$ cat config.mk
export PLATFORM = ihp-sg13g2
export DESIGN_NAME = obi_wb_bridge
export DESIGN_NICKNAME = d
export VERILOG_FILES = /design/src/rtl/obi_wb_bridge.sv
export SDC_FILE = /design/constraint.sdc
export NUM_CORES = 1
export LEC_CHECK = 0
export BUFFER_PORTS_ARGS = -buffer_cell sg13g2_buf_1
export CAP_MARGIN = 20
export CELL_PAD_IN_SITES_DETAIL_PLACEMENT = 1
export CELL_PAD_IN_SITES_GLOBAL_PLACEMENT = 1
export CORE_MARGIN = 25
export CORE_UTILIZATION = 45
export DETAILED_ROUTE_END_ITERATION = 10
export GPL_ROUTABILITY_DRIVEN = 0
export HOLD_SLACK_MARGIN = 0.06
export PLACE_DENSITY_LB_ADDON = 0.1
export SETUP_SLACK_MARGIN = 0.02
export SYNTH_ARGS = -nofsm -noshare
export SYNTH_HDL_FRONTEND = slang
export SYNTH_SLANG_ARGS = --single-unit
$ cat constraint.sdc
create_clock -name clk -period 1.6 [get_ports clk]
set_input_delay 0.08 -clock clk [delete_from_list [all_inputs] [get_ports clk]]
set_output_delay 0.08 -clock clk [all_outputs]
set_load 0.05 [all_outputs]
$ cat src/rtl/obi_wb_bridge.sv
// obi_wb_bridge: OBI request/grant/rvalid port to classic Wishbone master.
// One WB transaction in flight at a time; responses queue in a small FIFO
// that the core drains with rready_i.
// Optional macro OBI_WB_TIMEOUT_EN: abort a WB cycle that waits
// TIMEOUT_CYCLES without ack/err and answer with an error response.
//
// Handshakes: an OBI request transfers on req_i && gnt_o; a response
// transfers on rvalid_o && rready_i, and rvalid_o/rdata_o/err_o stay stable
// until that happens. A WB cycle ends on the first edge with ack_i || err_i
// while cyc_o && stb_o are high.
module obi_wb_bridge #(
  parameter int ADDR_WIDTH     = 32,
  parameter int DATA_WIDTH     = 32,
  parameter int RESP_DEPTH     = 2,
  parameter int TIMEOUT_CYCLES = 255
) (
  input  logic                    clk,
  input  logic                    rst_n,
  input  logic                    req_i,
  output logic                    gnt_o,
  input  logic [ADDR_WIDTH-1:0]   addr_i,
  input  logic                    we_i,
  input  logic [DATA_WIDTH/8-1:0] be_i,
  input  logic [DATA_WIDTH-1:0]   wdata_i,
  output logic                    rvalid_o,
  input  logic                    rready_i,
  output logic [DATA_WIDTH-1:0]   rdata_o,
  output logic                    err_o,
  output logic                    cyc_o,
  output logic                    stb_o,
  output logic                    we_o,
  output logic [ADDR_WIDTH-1:0]   addr_o,
  output logic [DATA_WIDTH/8-1:0] sel_o,
  output logic [DATA_WIDTH-1:0]   dat_o,
  input  logic [DATA_WIDTH-1:0]   dat_i,
  input  logic                    ack_i,
  input  logic                    err_i
);

  localparam int BE_W  = DATA_WIDTH / 8;
  localparam int PTR_W = (RESP_DEPTH > 1) ? $clog2(RESP_DEPTH) : 1;
  localparam int CNT_W = $clog2(RESP_DEPTH + 1);

  // Elaboration-time sanity checks on the configuration
  if (DATA_WIDTH % 8 != 0) begin : g_chk_dw
    $error("DATA_WIDTH must be a multiple of 8");
  end
  if (RESP_DEPTH < 1) begin : g_chk_depth
    $error("RESP_DEPTH must be at least 1");
  end
  if (TIMEOUT_CYCLES < 1) begin : g_chk_tmo
    $error("TIMEOUT_CYCLES must be at least 1");
  end

  typedef enum logic {IDLE = 1'b0, BUS = 1'b1} state_e;

  state_e                state_q, state_d;
  logic [ADDR_WIDTH-1:0] addr_q, addr_d;
  logic                  we_q, we_d;
  logic [BE_W-1:0]       sel_q, sel_d;
  logic [DATA_WIDTH-1:0] dat_q, dat_d;

  logic [DATA_WIDTH-1:0] mem_data_q [RESP_DEPTH];
  logic [DATA_WIDTH-1:0] mem_data_d [RESP_DEPTH];
  logic                  mem_err_q  [RESP_DEPTH];
  logic                  mem_err_d  [RESP_DEPTH];
  logic [PTR_W-1:0]      rd_ptr_q, rd_ptr_d;
  logic [PTR_W-1:0]      wr_ptr_q, wr_ptr_d;
  logic [CNT_W-1:0]      count_q, count_d;

  logic                  fifo_free;
  logic                  push, pop, push_err;
  logic [DATA_WIDTH-1:0] push_data;
  logic                  bus_resp;
  logic                  tmo_hit;

  function automatic logic [PTR_W-1:0] ptr_inc(input logic [PTR_W-1:0] p);
    return (p == PTR_W'(RESP_DEPTH - 1)) ? '0 : p + PTR_W'(1);
  endfunction

  assign fifo_free = (count_q < CNT_W'(RESP_DEPTH));
  assign bus_resp  = (state_q == BUS) && (ack_i || err_i);

`ifdef OBI_WB_TIMEOUT_EN
  localparam int TMO_W = $clog2(TIMEOUT_CYCLES + 1);
  logic [TMO_W-1:0] tmo_q, tmo_d;

  // Timeout fires in the BUS cycle where the wait count reaches the limit
  assign tmo_hit = (state_q == BUS) && !(ack_i || err_i) &&
                   (tmo_q == TMO_W'(TIMEOUT_CYCLES - 1));

  // Wait counter: cleared on grant, counts BUS cycles without a response
  always_comb begin
    tmo_d = tmo_q;
    if (state_q == IDLE) tmo_d = '0;
    else if (!(ack_i || err_i) && !tmo_hit) tmo_d = tmo_q + TMO_W'(1);
  end

  // Wait counter register
  always_ff @(posedge clk or negedge rst_n) begin
    if (!rst_n) tmo_q <= '0;
    else        tmo_q <= tmo_d;
  end
`else
  assign tmo_hit = 1'b0;
`endif

  // Grant only from IDLE with a slot already free; gated by reset
  assign gnt_o = rst_n && (state_q == IDLE) && req_i && fifo_free;

  // FSM next state and request capture
  always_comb begin
    state_d = state_q;
    addr_d  = addr_q;
    we_d    = we_q;
    sel_d   = sel_q;
    dat_d   = dat_q;
    case (state_q)
      IDLE: begin
        if (gnt_o) begin
          addr_d  = addr_i;
          we_d    = we_i;
          sel_d   = be_i;
          dat_d   = we_i ? wdata_i : '0;
          state_d = BUS;
        end
      end
      BUS: begin
        if (bus_resp || tmo_hit) state_d = IDLE;
      end
      default: state_d = IDLE;
    endcase
  end

  // FSM and WB request registers
  always_ff @(posedge clk or negedge rst_n) begin
    if (!rst_n) begin
      state_q <= IDLE;
      addr_q  <= '0;
      we_q    <= 1'b0;
      sel_q   <= '0;
      dat_q   <= '0;
    end else begin
      state_q <= state_d;
      addr_q  <= addr_d;
      we_q    <= we_d;
      sel_q   <= sel_d;
      dat_q   <= dat_d;
    end
  end

  assign cyc_o  = (state_q == BUS);
  assign stb_o  = (state_q == BUS);
  assign we_o   = we_q;
  assign addr_o = addr_q;
  assign sel_o  = sel_q;
  assign dat_o  = dat_q;

  // Response entry: read data only for reads; ack+err together is an error.
  // The FIFO cannot be full here because grant required a free slot.
  assign push      = bus_resp || tmo_hit;
  assign push_err  = err_i || tmo_hit;
  assign push_data = (bus_resp && !we_q) ? dat_i : '0;
  assign pop       = rvalid_o && rready_i;

  // Response FIFO next state
  always_comb begin
    mem_data_d = mem_data_q;
    mem_err_d  = mem_err_q;
    rd_ptr_d   = rd_ptr_q;
    wr_ptr_d   = wr_ptr_q;
    count_d    = count_q;
    if (push) begin
      mem_data_d[wr_ptr_q] = push_data;
      mem_err_d[wr_ptr_q]  = push_err;
      wr_ptr_d             = ptr_inc(wr_ptr_q);
    end
    if (pop) rd_ptr_d = ptr_inc(rd_ptr_q);
    case ({push, pop})
      2'b10:   count_d = count_q + CNT_W'(1);
      2'b01:   count_d = count_q - CNT_W'(1);
      default: count_d = count_q;
    endcase
  end

  // Response FIFO registers
  always_ff @(posedge clk or negedge rst_n) begin
    if (!rst_n) begin
      for (int i = 0; i < RESP_DEPTH; i++) begin
        mem_data_q[i] <= '0;
        mem_err_q[i]  <= 1'b0;
      end
      rd_ptr_q <= '0;
      wr_ptr_q <= '0;
      count_q  <= '0;
    end else begin
      mem_data_q <= mem_data_d;
      mem_err_q  <= mem_err_d;
      rd_ptr_q   <= rd_ptr_d;
      wr_ptr_q   <= wr_ptr_d;
      count_q    <= count_d;
    end
  end

  assign rvalid_o = (count_q != '0);
  assign rdata_o  = rvalid_o ? mem_data_q[rd_ptr_q] : '0;
  assign err_o    = rvalid_o ? mem_err_q[rd_ptr_q] : 1'b0;

endmodule

==> run metrics, run 1 <==
H-tree levels=5; Sw Ratio=25.2%; GR Overflow Total=0; Num CTS Buffers=49; Synth cell types=23; global-route total usage across every layer=9.22%; Ports=around 210; LEAKAGE=622 nW; fin nets=1015; vias in the first global route=between 5000 and 6000; max-cap viol count=0; share of layout cells above drive strength 1=under 10%; non-filler cells, final=918; Total Neg Setup Slack=0 ns; CTS tree=done; # Post-CTS Setup Buffers=0; pins over their fanout limit=1; Worst Path Max Fanout=8; worst vdd ir=0.0125 V; #FFs+latches synth=between 100 and 150; Post-DRT Antenna Nets=0; top_reg_cell synth=dfrbpq_1; routed length per placed instance=33.8 um; pin count of the biggest net entering global routing=17; core area=25500 um^2; ANT cells=0; DP HPWL=21300 um; Crit Path Category=reg -> out; Syn Nets=605; worst skew pair latency=about 0.37 ns; final hold violation count=0; synthesized area=approximately 12000 um^2; final period utilization=between 90 and 100%; Initial Util=45.7%; FP Rows=42; sequential power share=about 47%; Vias/cell=approximately 5.6; status=finished with violations; WL Metal3=13400 um; area leader, netlist=dfrbpq_1; Metal4 WL=276 um; Psw=3.56 mW; sequential-to-total area share from yosys stat=58.9%; first-pass GRT wire length=46100 um; Tap Cells=0; wl on Metal2=17400 um; Arrival @ worst endpoint=1.40 ns; failing checks=fanout limit; DR vias=between 5000 and 6000; Min-Delay Path Class=in -> async; router iterations before antenna repair=4; clock root cell=buf_8; CTS sink cnt=140; RSZ-0062 raised after global routing=no; Worst-path clk slew=0.03 ns; f_max=674 MHz; combinational power share=22.7%; DIE AREA=44400 um^2; share of the synthesized area in the top cell type=58.9%; final max-slew violation count=0; Synth Area per Inst=23.4 um^2; power per cell area=858 nW/um^2; IO Port Bufs=between 200 and 250; Clock Skews=0.00530 ns; Area contributors post-synth=dfrbpq_1 59%, mux2_1 20%, a21oi_1 2.6%, nand2b_1 2.6%, nor2b_1 2.6%; synthesized instance count=498; DR iter-0 viols=235; P&R area growth vs syn=41.5%; Final setup viols=0; Yosys Warn Count=1; Max-slew headroom=89.5%; CP Capture Type=output port; DRC=0; Slew @ Worst Pin=0.263 ns; placed cells=approximately 750; internal power=between 10 and 15 mW; Startpoint Class=flop; Clock power frac=30.2%; Longest Clk Path Bufs=3; CP Data Required Time=1.52 ns; Die H=211 um; WL final=31000 um; Tmin final=around 1.5 ns; die width=about 210 um; initial antenna violation count=0
## power by group through the flow
stage / Sequential [mW] / Clock, mW / Combinational (mW)
after floorplan: 7.08 / 0 / 1.77
after global placement: 6.66 / 0 / 2.95
after detailed placement: 6.67 / 0 / 3.01
after CTS: 6.66 / 4.29 / 3.20
after global routing: 6.74 / 4.47 / 3.43
final: 6.66 / 4.27 / 3.20
## state kept, by name (all words and copies together) (netlist names)
signal / count
mem_data_q: 64
addr_o: 32
dat_o: 32
sel_o: 4
count_q: 2
mem_err_q: 2
cyc_o: 1
rd_ptr_q: 1
we_o: 1
wr_ptr_q: 1
## layer usage
layer	part of all wire (%)	global-route usage (%)	vias to the layer above
Metal1	-	-	2628
Metal2	56	23.6	2462
Metal3	43	14.3	32
Metal4	0.89	0	0
Metal5	0	0	-
## synth_stat cells, types with 3 or more instances
| library cell | instances |
|---|---|
| nand2_1 | 36 |
| inv_1 | 3 |
| nor2b_1 | 33 |
| buf_8 | 9 |
| and2_1 | 32 |
| mux2_2 | 6 |
| dfrbpq_1 | 140 |
| xnor2_1 | 3 |
| a21oi_1 | 33 |
| mux2_1 | 130 |
| buf_1 | 16 |
| buf_2 | 5 |
| nand2b_1 | 33 |
| buf_16 | 6 |
## cells by family (layout without fill, tap and decap cells)
family,Yosys count,count (layout),share of synthesized area (%)
AO/OA/AOI/OAI,36,36,2.84
XOR/XNOR,3,3,0.374
buffers and inverters,41,461,5.94
flip-flops,140,140,58.9
multiplexers,136,136,21.3
AND/OR/NAND/NOR,142,142,10.6
## repair_timing
action,CTS,global route
hold endpoints to repair,138,0
resized for setup,0,6
hold buffers,108,0
endpoints found under the setup margin,0,8
## cell type report
| class | instances | area [um^2] |
|---|---|---|
| Clock buffer | 49 | 1500 |
| Clock inverter | 12 | 65.3 |
| Fill cell | 1458 | 8980 |
| Inverter | 3 | 16.3 |
| Multi-Input combinational cell | 317 | 4090 |
| Sequential cell | 140 | 6860 |
| Timing Repair Buffer | 397 | 3940 |
## metrics by stage
stage               power, mW  hold slack [ns]  util [%]  cell area, um^2  setup slack (ns)
floorplan                8.86            0.177         -            11600             0.579
global placement         9.61            0.269      51.6            13100             0.373
detailed placement       9.69            0.272      51.6            13100             0.331
CTS                      14.1            0.102      64.7            16500            0.0728
global route             14.6            0.121      64.7            16500            0.0208
finish                   14.1            0.111      64.7            16500             0.117
## critical path, stage by stage, from the launching register on
cell	delay [ns]
dfrbpq_1	0.30
buf_8	0.14
buf_1	0.14
nand2_1	0.10
a21oi_1	0.12
buf_1	0.24
## placed cells by master, fill, tap and decap left out
| master | instances |
|---|---|
| and2_1 | 32 |
| a21o_1 | 1 |
| inv_1 | 15 |
| a21oi_1 | 33 |
| buf_4 | 3 |
| xnor2_1 | 3 |
| nand2b_1 | 33 |
| buf_2 | 13 |
| o21ai_1 | 2 |
| dfrbpq_1 | 140 |
| nor2_1 | 2 |
| nor3_1 | 1 |
| buf_8 | 35 |
| mux2_2 | 6 |
| nor2_2 | 2 |
| or3_2 | 1 |
| nand2_1 | 36 |
| buf_1 | 271 |
| mux2_1 | 130 |
| and4_1 | 1 |
| buf_16 | 16 |
| nor2b_1 | 33 |
| nand3b_1 | 1 |
| dlygate4sd3_1 | 108 |
## worst paths after layout
| path | from | endpoint | slack [ns] | depth (start not counted) |
|---|---|---|---|---|
| hold / removal | rst_n | mem_data_q[41]$_DFFE_PN0P_ | 0.11 | 2 |
| max in group asynchronous | rst_n | mem_data_q[5]$_DFFE_PN0P_ | 0.69 | 5 |
| setup reg to reg | count_q[1]$_DFFE_PN0P_ | dat_o[7]$_DFFE_PN0P_ | 0.36 | 4 |
| hold reg to reg | dat_o[28]$_DFFE_PN0P_ | dat_o[28]$_DFFE_PN0P_ | 0.31 | 1 |
| setup / recovery | rd_ptr_q$_DFFE_PN0P_ | rdata_o[28] | 0.12 | 5 |
| min in group clk | req_i | cyc_o$_DFF_PN0_ | 0.12 | 5 |
No activity file was read; power rests on OpenSTA's default activity.
==> run 2: changes to the inputs <==
==> constraint.sdc (replaced) <==
create_clock -name clk -period 1.6 [get_ports clk]
set_input_delay 0.08 -clock clk [delete_from_list [all_inputs] [get_ports clk]]
set_output_delay 0.08 -clock clk [all_outputs]
set_load 0.01 [all_outputs]
==> run metrics, run 2 (same netlist as run 1, synthesis figures left out) <==
Clock Skews=0.00811 ns; Num CTS Buffers=49; most frequent cells in the layout=276 x buf_1, 140 x dfrbpq_1, 130 x mux2_1, 109 x dlygate4sd3_1, 36 x nand2_1; initial antenna violation count=0; worst skew pair latency=0.36 ns; CP Capture Type=output port; max reg flops=64; Final setup viols=0; Arrival @ worst endpoint=1.35 ns; Multi-input gate area=4090 um^2; Tap Cells=0; Max-slew headroom=89.6%; largest reg by FF count=mem_data_q; Startpoint Class=flop; DP Area=13100 um^2; CTS tree=done; Tmin final=1.43 ns; worst vdd ir=0.0155 V; # fillers=1470; Ports=between 200 and 250; f_max=around 700 MHz; worst stage delay on the critical path=0.25 ns; Longest Clk Path Bufs=3; LEAKAGE=626 nW; IO Port Bufs=roughly 210; pin count of the biggest net entering global routing=17; failing checks=fanout limit; RSZ-0062 raised after global routing=no; CP max-delay cell=dfrbpq_1; first-pass GRT wire length=45700 um; power per cell area=808 nW/um^2; router iterations before antenna repair=4; die width=between 200 and 250 um; CTS sink cnt=140; Register Area=6860 um^2; clock root cell=buf_8; max-cap viol count=0; final period utilization=89.1%; share of layout cells above drive strength 1=7.52%; DRC=0; CP cell instances=buf_2 -> buf_1 -> buf_2 -> nand2_1 -> a21oi_1 -> buf_1; # Post-CTS Setup Buffers=0; final design utilization=64.6%; DP HPWL=21500 um; Post-DRT Antenna Nets=0; DR iter-0 viols=203; Slew @ Worst Pin=0.262 ns; vias in the first global route=5877; global-route total usage across every layer=9.13%; Final Cell Area=16400 um^2; P&R area growth vs syn=41.2%; pins over their fanout limit=1; final max-slew violation count=0; Total Neg Setup Slack=0 ns; fin nets=1014; R2R Setup Slk=between 0.3 and 0.4 ns; Die H=211 um; routed length per placed instance=33.6 um; Initial Util=45.7%; CP Data Required Time=around 1.5 ns; FP Rows=42; commonest non-fill, non-tap cell in the layout=buf_1; WL final=30800 um; Worst Path Max Fanout=8; Min-Delay Path Class=in -> async; core area=25500 um^2; GR Overflow Total=0; Vias/cell=5.54; Setup WS pre-CTS=0.272 ns; setup ws final=0.174 ns; Worst-path clk slew=0.02 ns; DR vias=5084; ANT cells=0; DIE AREA=44400 um^2; final hold violation count=0; status=finished with violations; Crit Path Category=reg -> out; H-tree levels=5
[run 2: area by class of cell]
cell class	count	share of cell area, %
sequential	140	41.7
multi-input combinational	317	24.9
timing repair buffer	396	23.7
clock buffer	49	9.15
clock inverter	12	0.397
inverter	3	0.0994
[run 2: worst paths after layout]
kind	start	to	cells past startpoint
setup reg to reg	cyc_o$_DFF_PN0_	mem_data_q[28]$_DFFE_PN0P_	5
setup / recovery	rd_ptr_q$_DFFE_PN0P_	rdata_o[12]	6
hold reg to reg	wr_ptr_q$_DFFE_PN0P_	wr_ptr_q$_DFFE_PN0P_	1
hold / removal	rst_n	dat_o[1]$_DFFE_PN0P_	2
min in group clk	req_i	addr_o[6]$_DFFE_PN0P_	5
max in group asynchronous	rst_n	mem_data_q[3]$_DFFE_PN0P_	5
[run 2: what timing repair did]
| action | 4_1_cts | 5_1_grt |
|---|---|---|
| resized for setup | 1 | 2 |
| endpoints found under the hold margin | 138 | 0 |
| hold buffers | 109 | 0 |
| setup endpoints to repair | 1 | 6 |
[run 2: metrics by stage]
stage,hold slack (ns),total power [mW],instances
6_report,0.132,13.3,917
5_1_grt,0.138,13.8,917
3_3_place_gp,0.267,8.78,747
2_1_floorplan,0.177,8.08,498
3_5_place_dp,0.272,8.86,747
4_1_cts,0.122,13.3,917
[run 2: worst max-delay path, delay by kind of cell, from the launching register on]
| family | cells | cell delay [ns] |
|---|---|---|
| buf+inv | 4 | 0.59 |
| flops | 1 | 0.25 |
| compound gates | 1 | 0.08 |
| simple gates | 1 | 0.06 |
[run 2: metal layers]
layer | vias to the layer above | global-route usage (%) | wire (um)
Metal5 | - | 0 | 0
Metal1 | 2614 | - | -
Metal2 | 2417 | 23.3 | 17100
Metal4 | 0 | 0.196 | 494
Metal3 | 53 | 14.0 | 13200
[run 2: power breakdown]
| group | switching (mW) | total (mW) | internal, mW |
|---|---|---|---|
| Clock | 1.25 | 4.23 | 2.98 |
| Sequential | 0.417 | 6.65 | 6.23 |
| Combinational | 1.07 | 2.39 | 1.32 |
| Total | 2.74 | 13.3 | 10.5 |
==> run 3: changes to the inputs <==
--- a/config.mk
+++ b/config.mk
@@ -11,6 +11,7 @@
 export CELL_PAD_IN_SITES_GLOBAL_PLACEMENT = 1
 export CORE_MARGIN = 25
 export CORE_UTILIZATION = 45
+export CTS_BUF_LIST = sg13g2_buf_2
 export DETAILED_ROUTE_END_ITERATION = 10
 export GPL_ROUTABILITY_DRIVEN = 0
 export HOLD_SLACK_MARGIN = 0.06
==> run metrics, run 3 (same netlist as run 1, synthesis figures left out) <==
Register Area=6860 um^2; die width=211 um; CP Data Required Time=between 1.5 and 2 ns; Num CTS Buffers=49; most frequent cells in the layout=272 x buf_1, 139 x dfrbpq_1, 130 x mux2_1, 110 x dlygate4sd3_1, 61 x buf_2; DIE AREA=approximately 44000 um^2; Startpoint Class=flop; DP HPWL=21500 um; DR vias=5028; Tap Cells=0; share of layout cells above drive strength 1=8.06%; Clock Skews=0.0150 ns; IO Port Bufs=212; Crit Path Category=reg -> out; routed length per placed instance=32.3 um; ANT cells=0; Vias/cell=5.48; max-cap viol count=0; CP max-delay cell=dfrbpq_2; DR iter-0 viols=202; GR Overflow Total=0; LEAKAGE=653 nW; initial antenna violation count=0; Die H=211 um; Total Neg Setup Slack=0 ns; FP Rows=42; largest reg by FF count=mem_data_q; f_max=slightly above 700 MHz; Arrival @ worst endpoint=1.33 ns; status=finished with violations; pin count of the biggest net entering global routing=17; Worst-path clk slew=0.06 ns; CP cell instances=buf_2 -> buf_2 -> buf_2 -> nand2b_1 -> a21oi_1 -> buf_1; power per cell area=679 nW/um^2; CP Capture Type=output port; H-tree levels=5; Tmin final=~1.4 ns; Initial Util=45.7%; Post-DRT Antenna Nets=0; fin nets=slightly above 1000; Crit path top cell by count=buf_2; Min-Delay Path Class=in -> reg; router iterations before antenna repair=4; DRC=0; core area=roughly 25000 um^2; final hold violation count=0; placed cells=roughly 750; Max-slew headroom=between 80% and 90%; WL final=29600 um; CTS sink cnt=140; vias in the first global route=a little under 6000; global-route total usage across every layer=8.80%; RSZ-0062 raised after global routing=no; worst stage delay on the critical path=0.23 ns; worst skew pair latency=between 0.4 and 0.5 ns; CTS tree=done; Worst Path Max Fanout=8; setup ws final=roughly 0.19 ns; Multi-input gate area=4090 um^2; commonest non-fill, non-tap cell in the layout=buf_1; failing checks=fanout limit; final max-slew violation count=0; Longest Clk Path Bufs=3; P&R area growth vs syn=32.3%; first-pass GRT wire length=44400 um; worst vdd ir=0.00820 V; Setup WS pre-CTS=approximately 0.27 ns; # fillers=1566; final period utilization=88.2%; clock root cell=buf_2; Slew @ Worst Pin=0.268 ns; max reg flops=64; pins over their fanout limit=1; non-filler cells, final=918; Ports=213; Final setup viols=0; # Post-CTS Setup Buffers=0
==> run 3: final timing paths <==
path | end | slack, ns | cells after the start | start
setup / recovery | rdata_o[23] | 0.19 | 6 | rd_ptr_q$_DFFE_PN0P_
hold / removal | addr_o[27]$_DFFE_PN0P_ | 0.10 | 5 | req_i
setup reg to reg | mem_data_q[30]$_DFFE_PN0P_ | 0.35 | 4 | cyc_o$_DFF_PN0_
hold reg to reg | wr_ptr_q$_DFFE_PN0P_ | 0.31 | 1 | wr_ptr_q$_DFFE_PN0P_
max in group asynchronous | mem_data_q[2]$_DFFE_PN0P_ | 0.35 | 6 | rst_n
min in group asynchronous | dat_o[31]$_DFFE_PN0P_ | 0.45 | 3 | rst_n
==> run 3: layout make-up <==
class	instances	area share, %
inverter	3	0.106
sequential	140	44.6
multi-input combinational	317	26.6
clock buffer	49	2.89
timing repair buffer	397	25.5
clock inverter	12	0.424
==> run 3: power by group <==
part           internal, mW  switching [mW]  total (mW)
Combinational          1.33            1.05        2.38
Clock                 0.624           0.863        1.49
Sequential             6.19           0.404        6.60
==> run 3: timing repair <==
item	CTS	global route
resized for setup	2	6
endpoints found under the hold margin	138	2
setup endpoints to repair	8	16
hold buffers	109	1
==> run 3: metal layers <==
metal	wire length [um]	vias up	global-route usage (%)	part of all wire (%)
Metal5	11	-	0	0.037
Metal4	226	4	0.157	0.76
Metal3	13100	35	13.9	44
Metal2	16200	2378	22.0	55
Metal1	-	2611	-	-
==> run 3: critical path: cells and delay by family, from the launching register on <==
family | cells | cell delay, ns
simple gates | 1 | 0.10
flops | 1 | 0.23
compound gates | 1 | 0.11
buf+inv | 4 | 0.49
==> run 3: stage by stage <==
stage          util (%)  hold WS, ns  power, mW  instance area (um^2)
6_report           60.5        0.103       10.5                 15400
2_1_floorplan         -        0.177       8.08                 11600
5_1_grt            60.5       0.0726       11.0                 15400
4_1_cts            60.4       0.0613       10.5                 15400
3_5_place_dp       51.4        0.272       8.86                 13100
3_3_place_gp       51.4        0.267       8.78                 13100
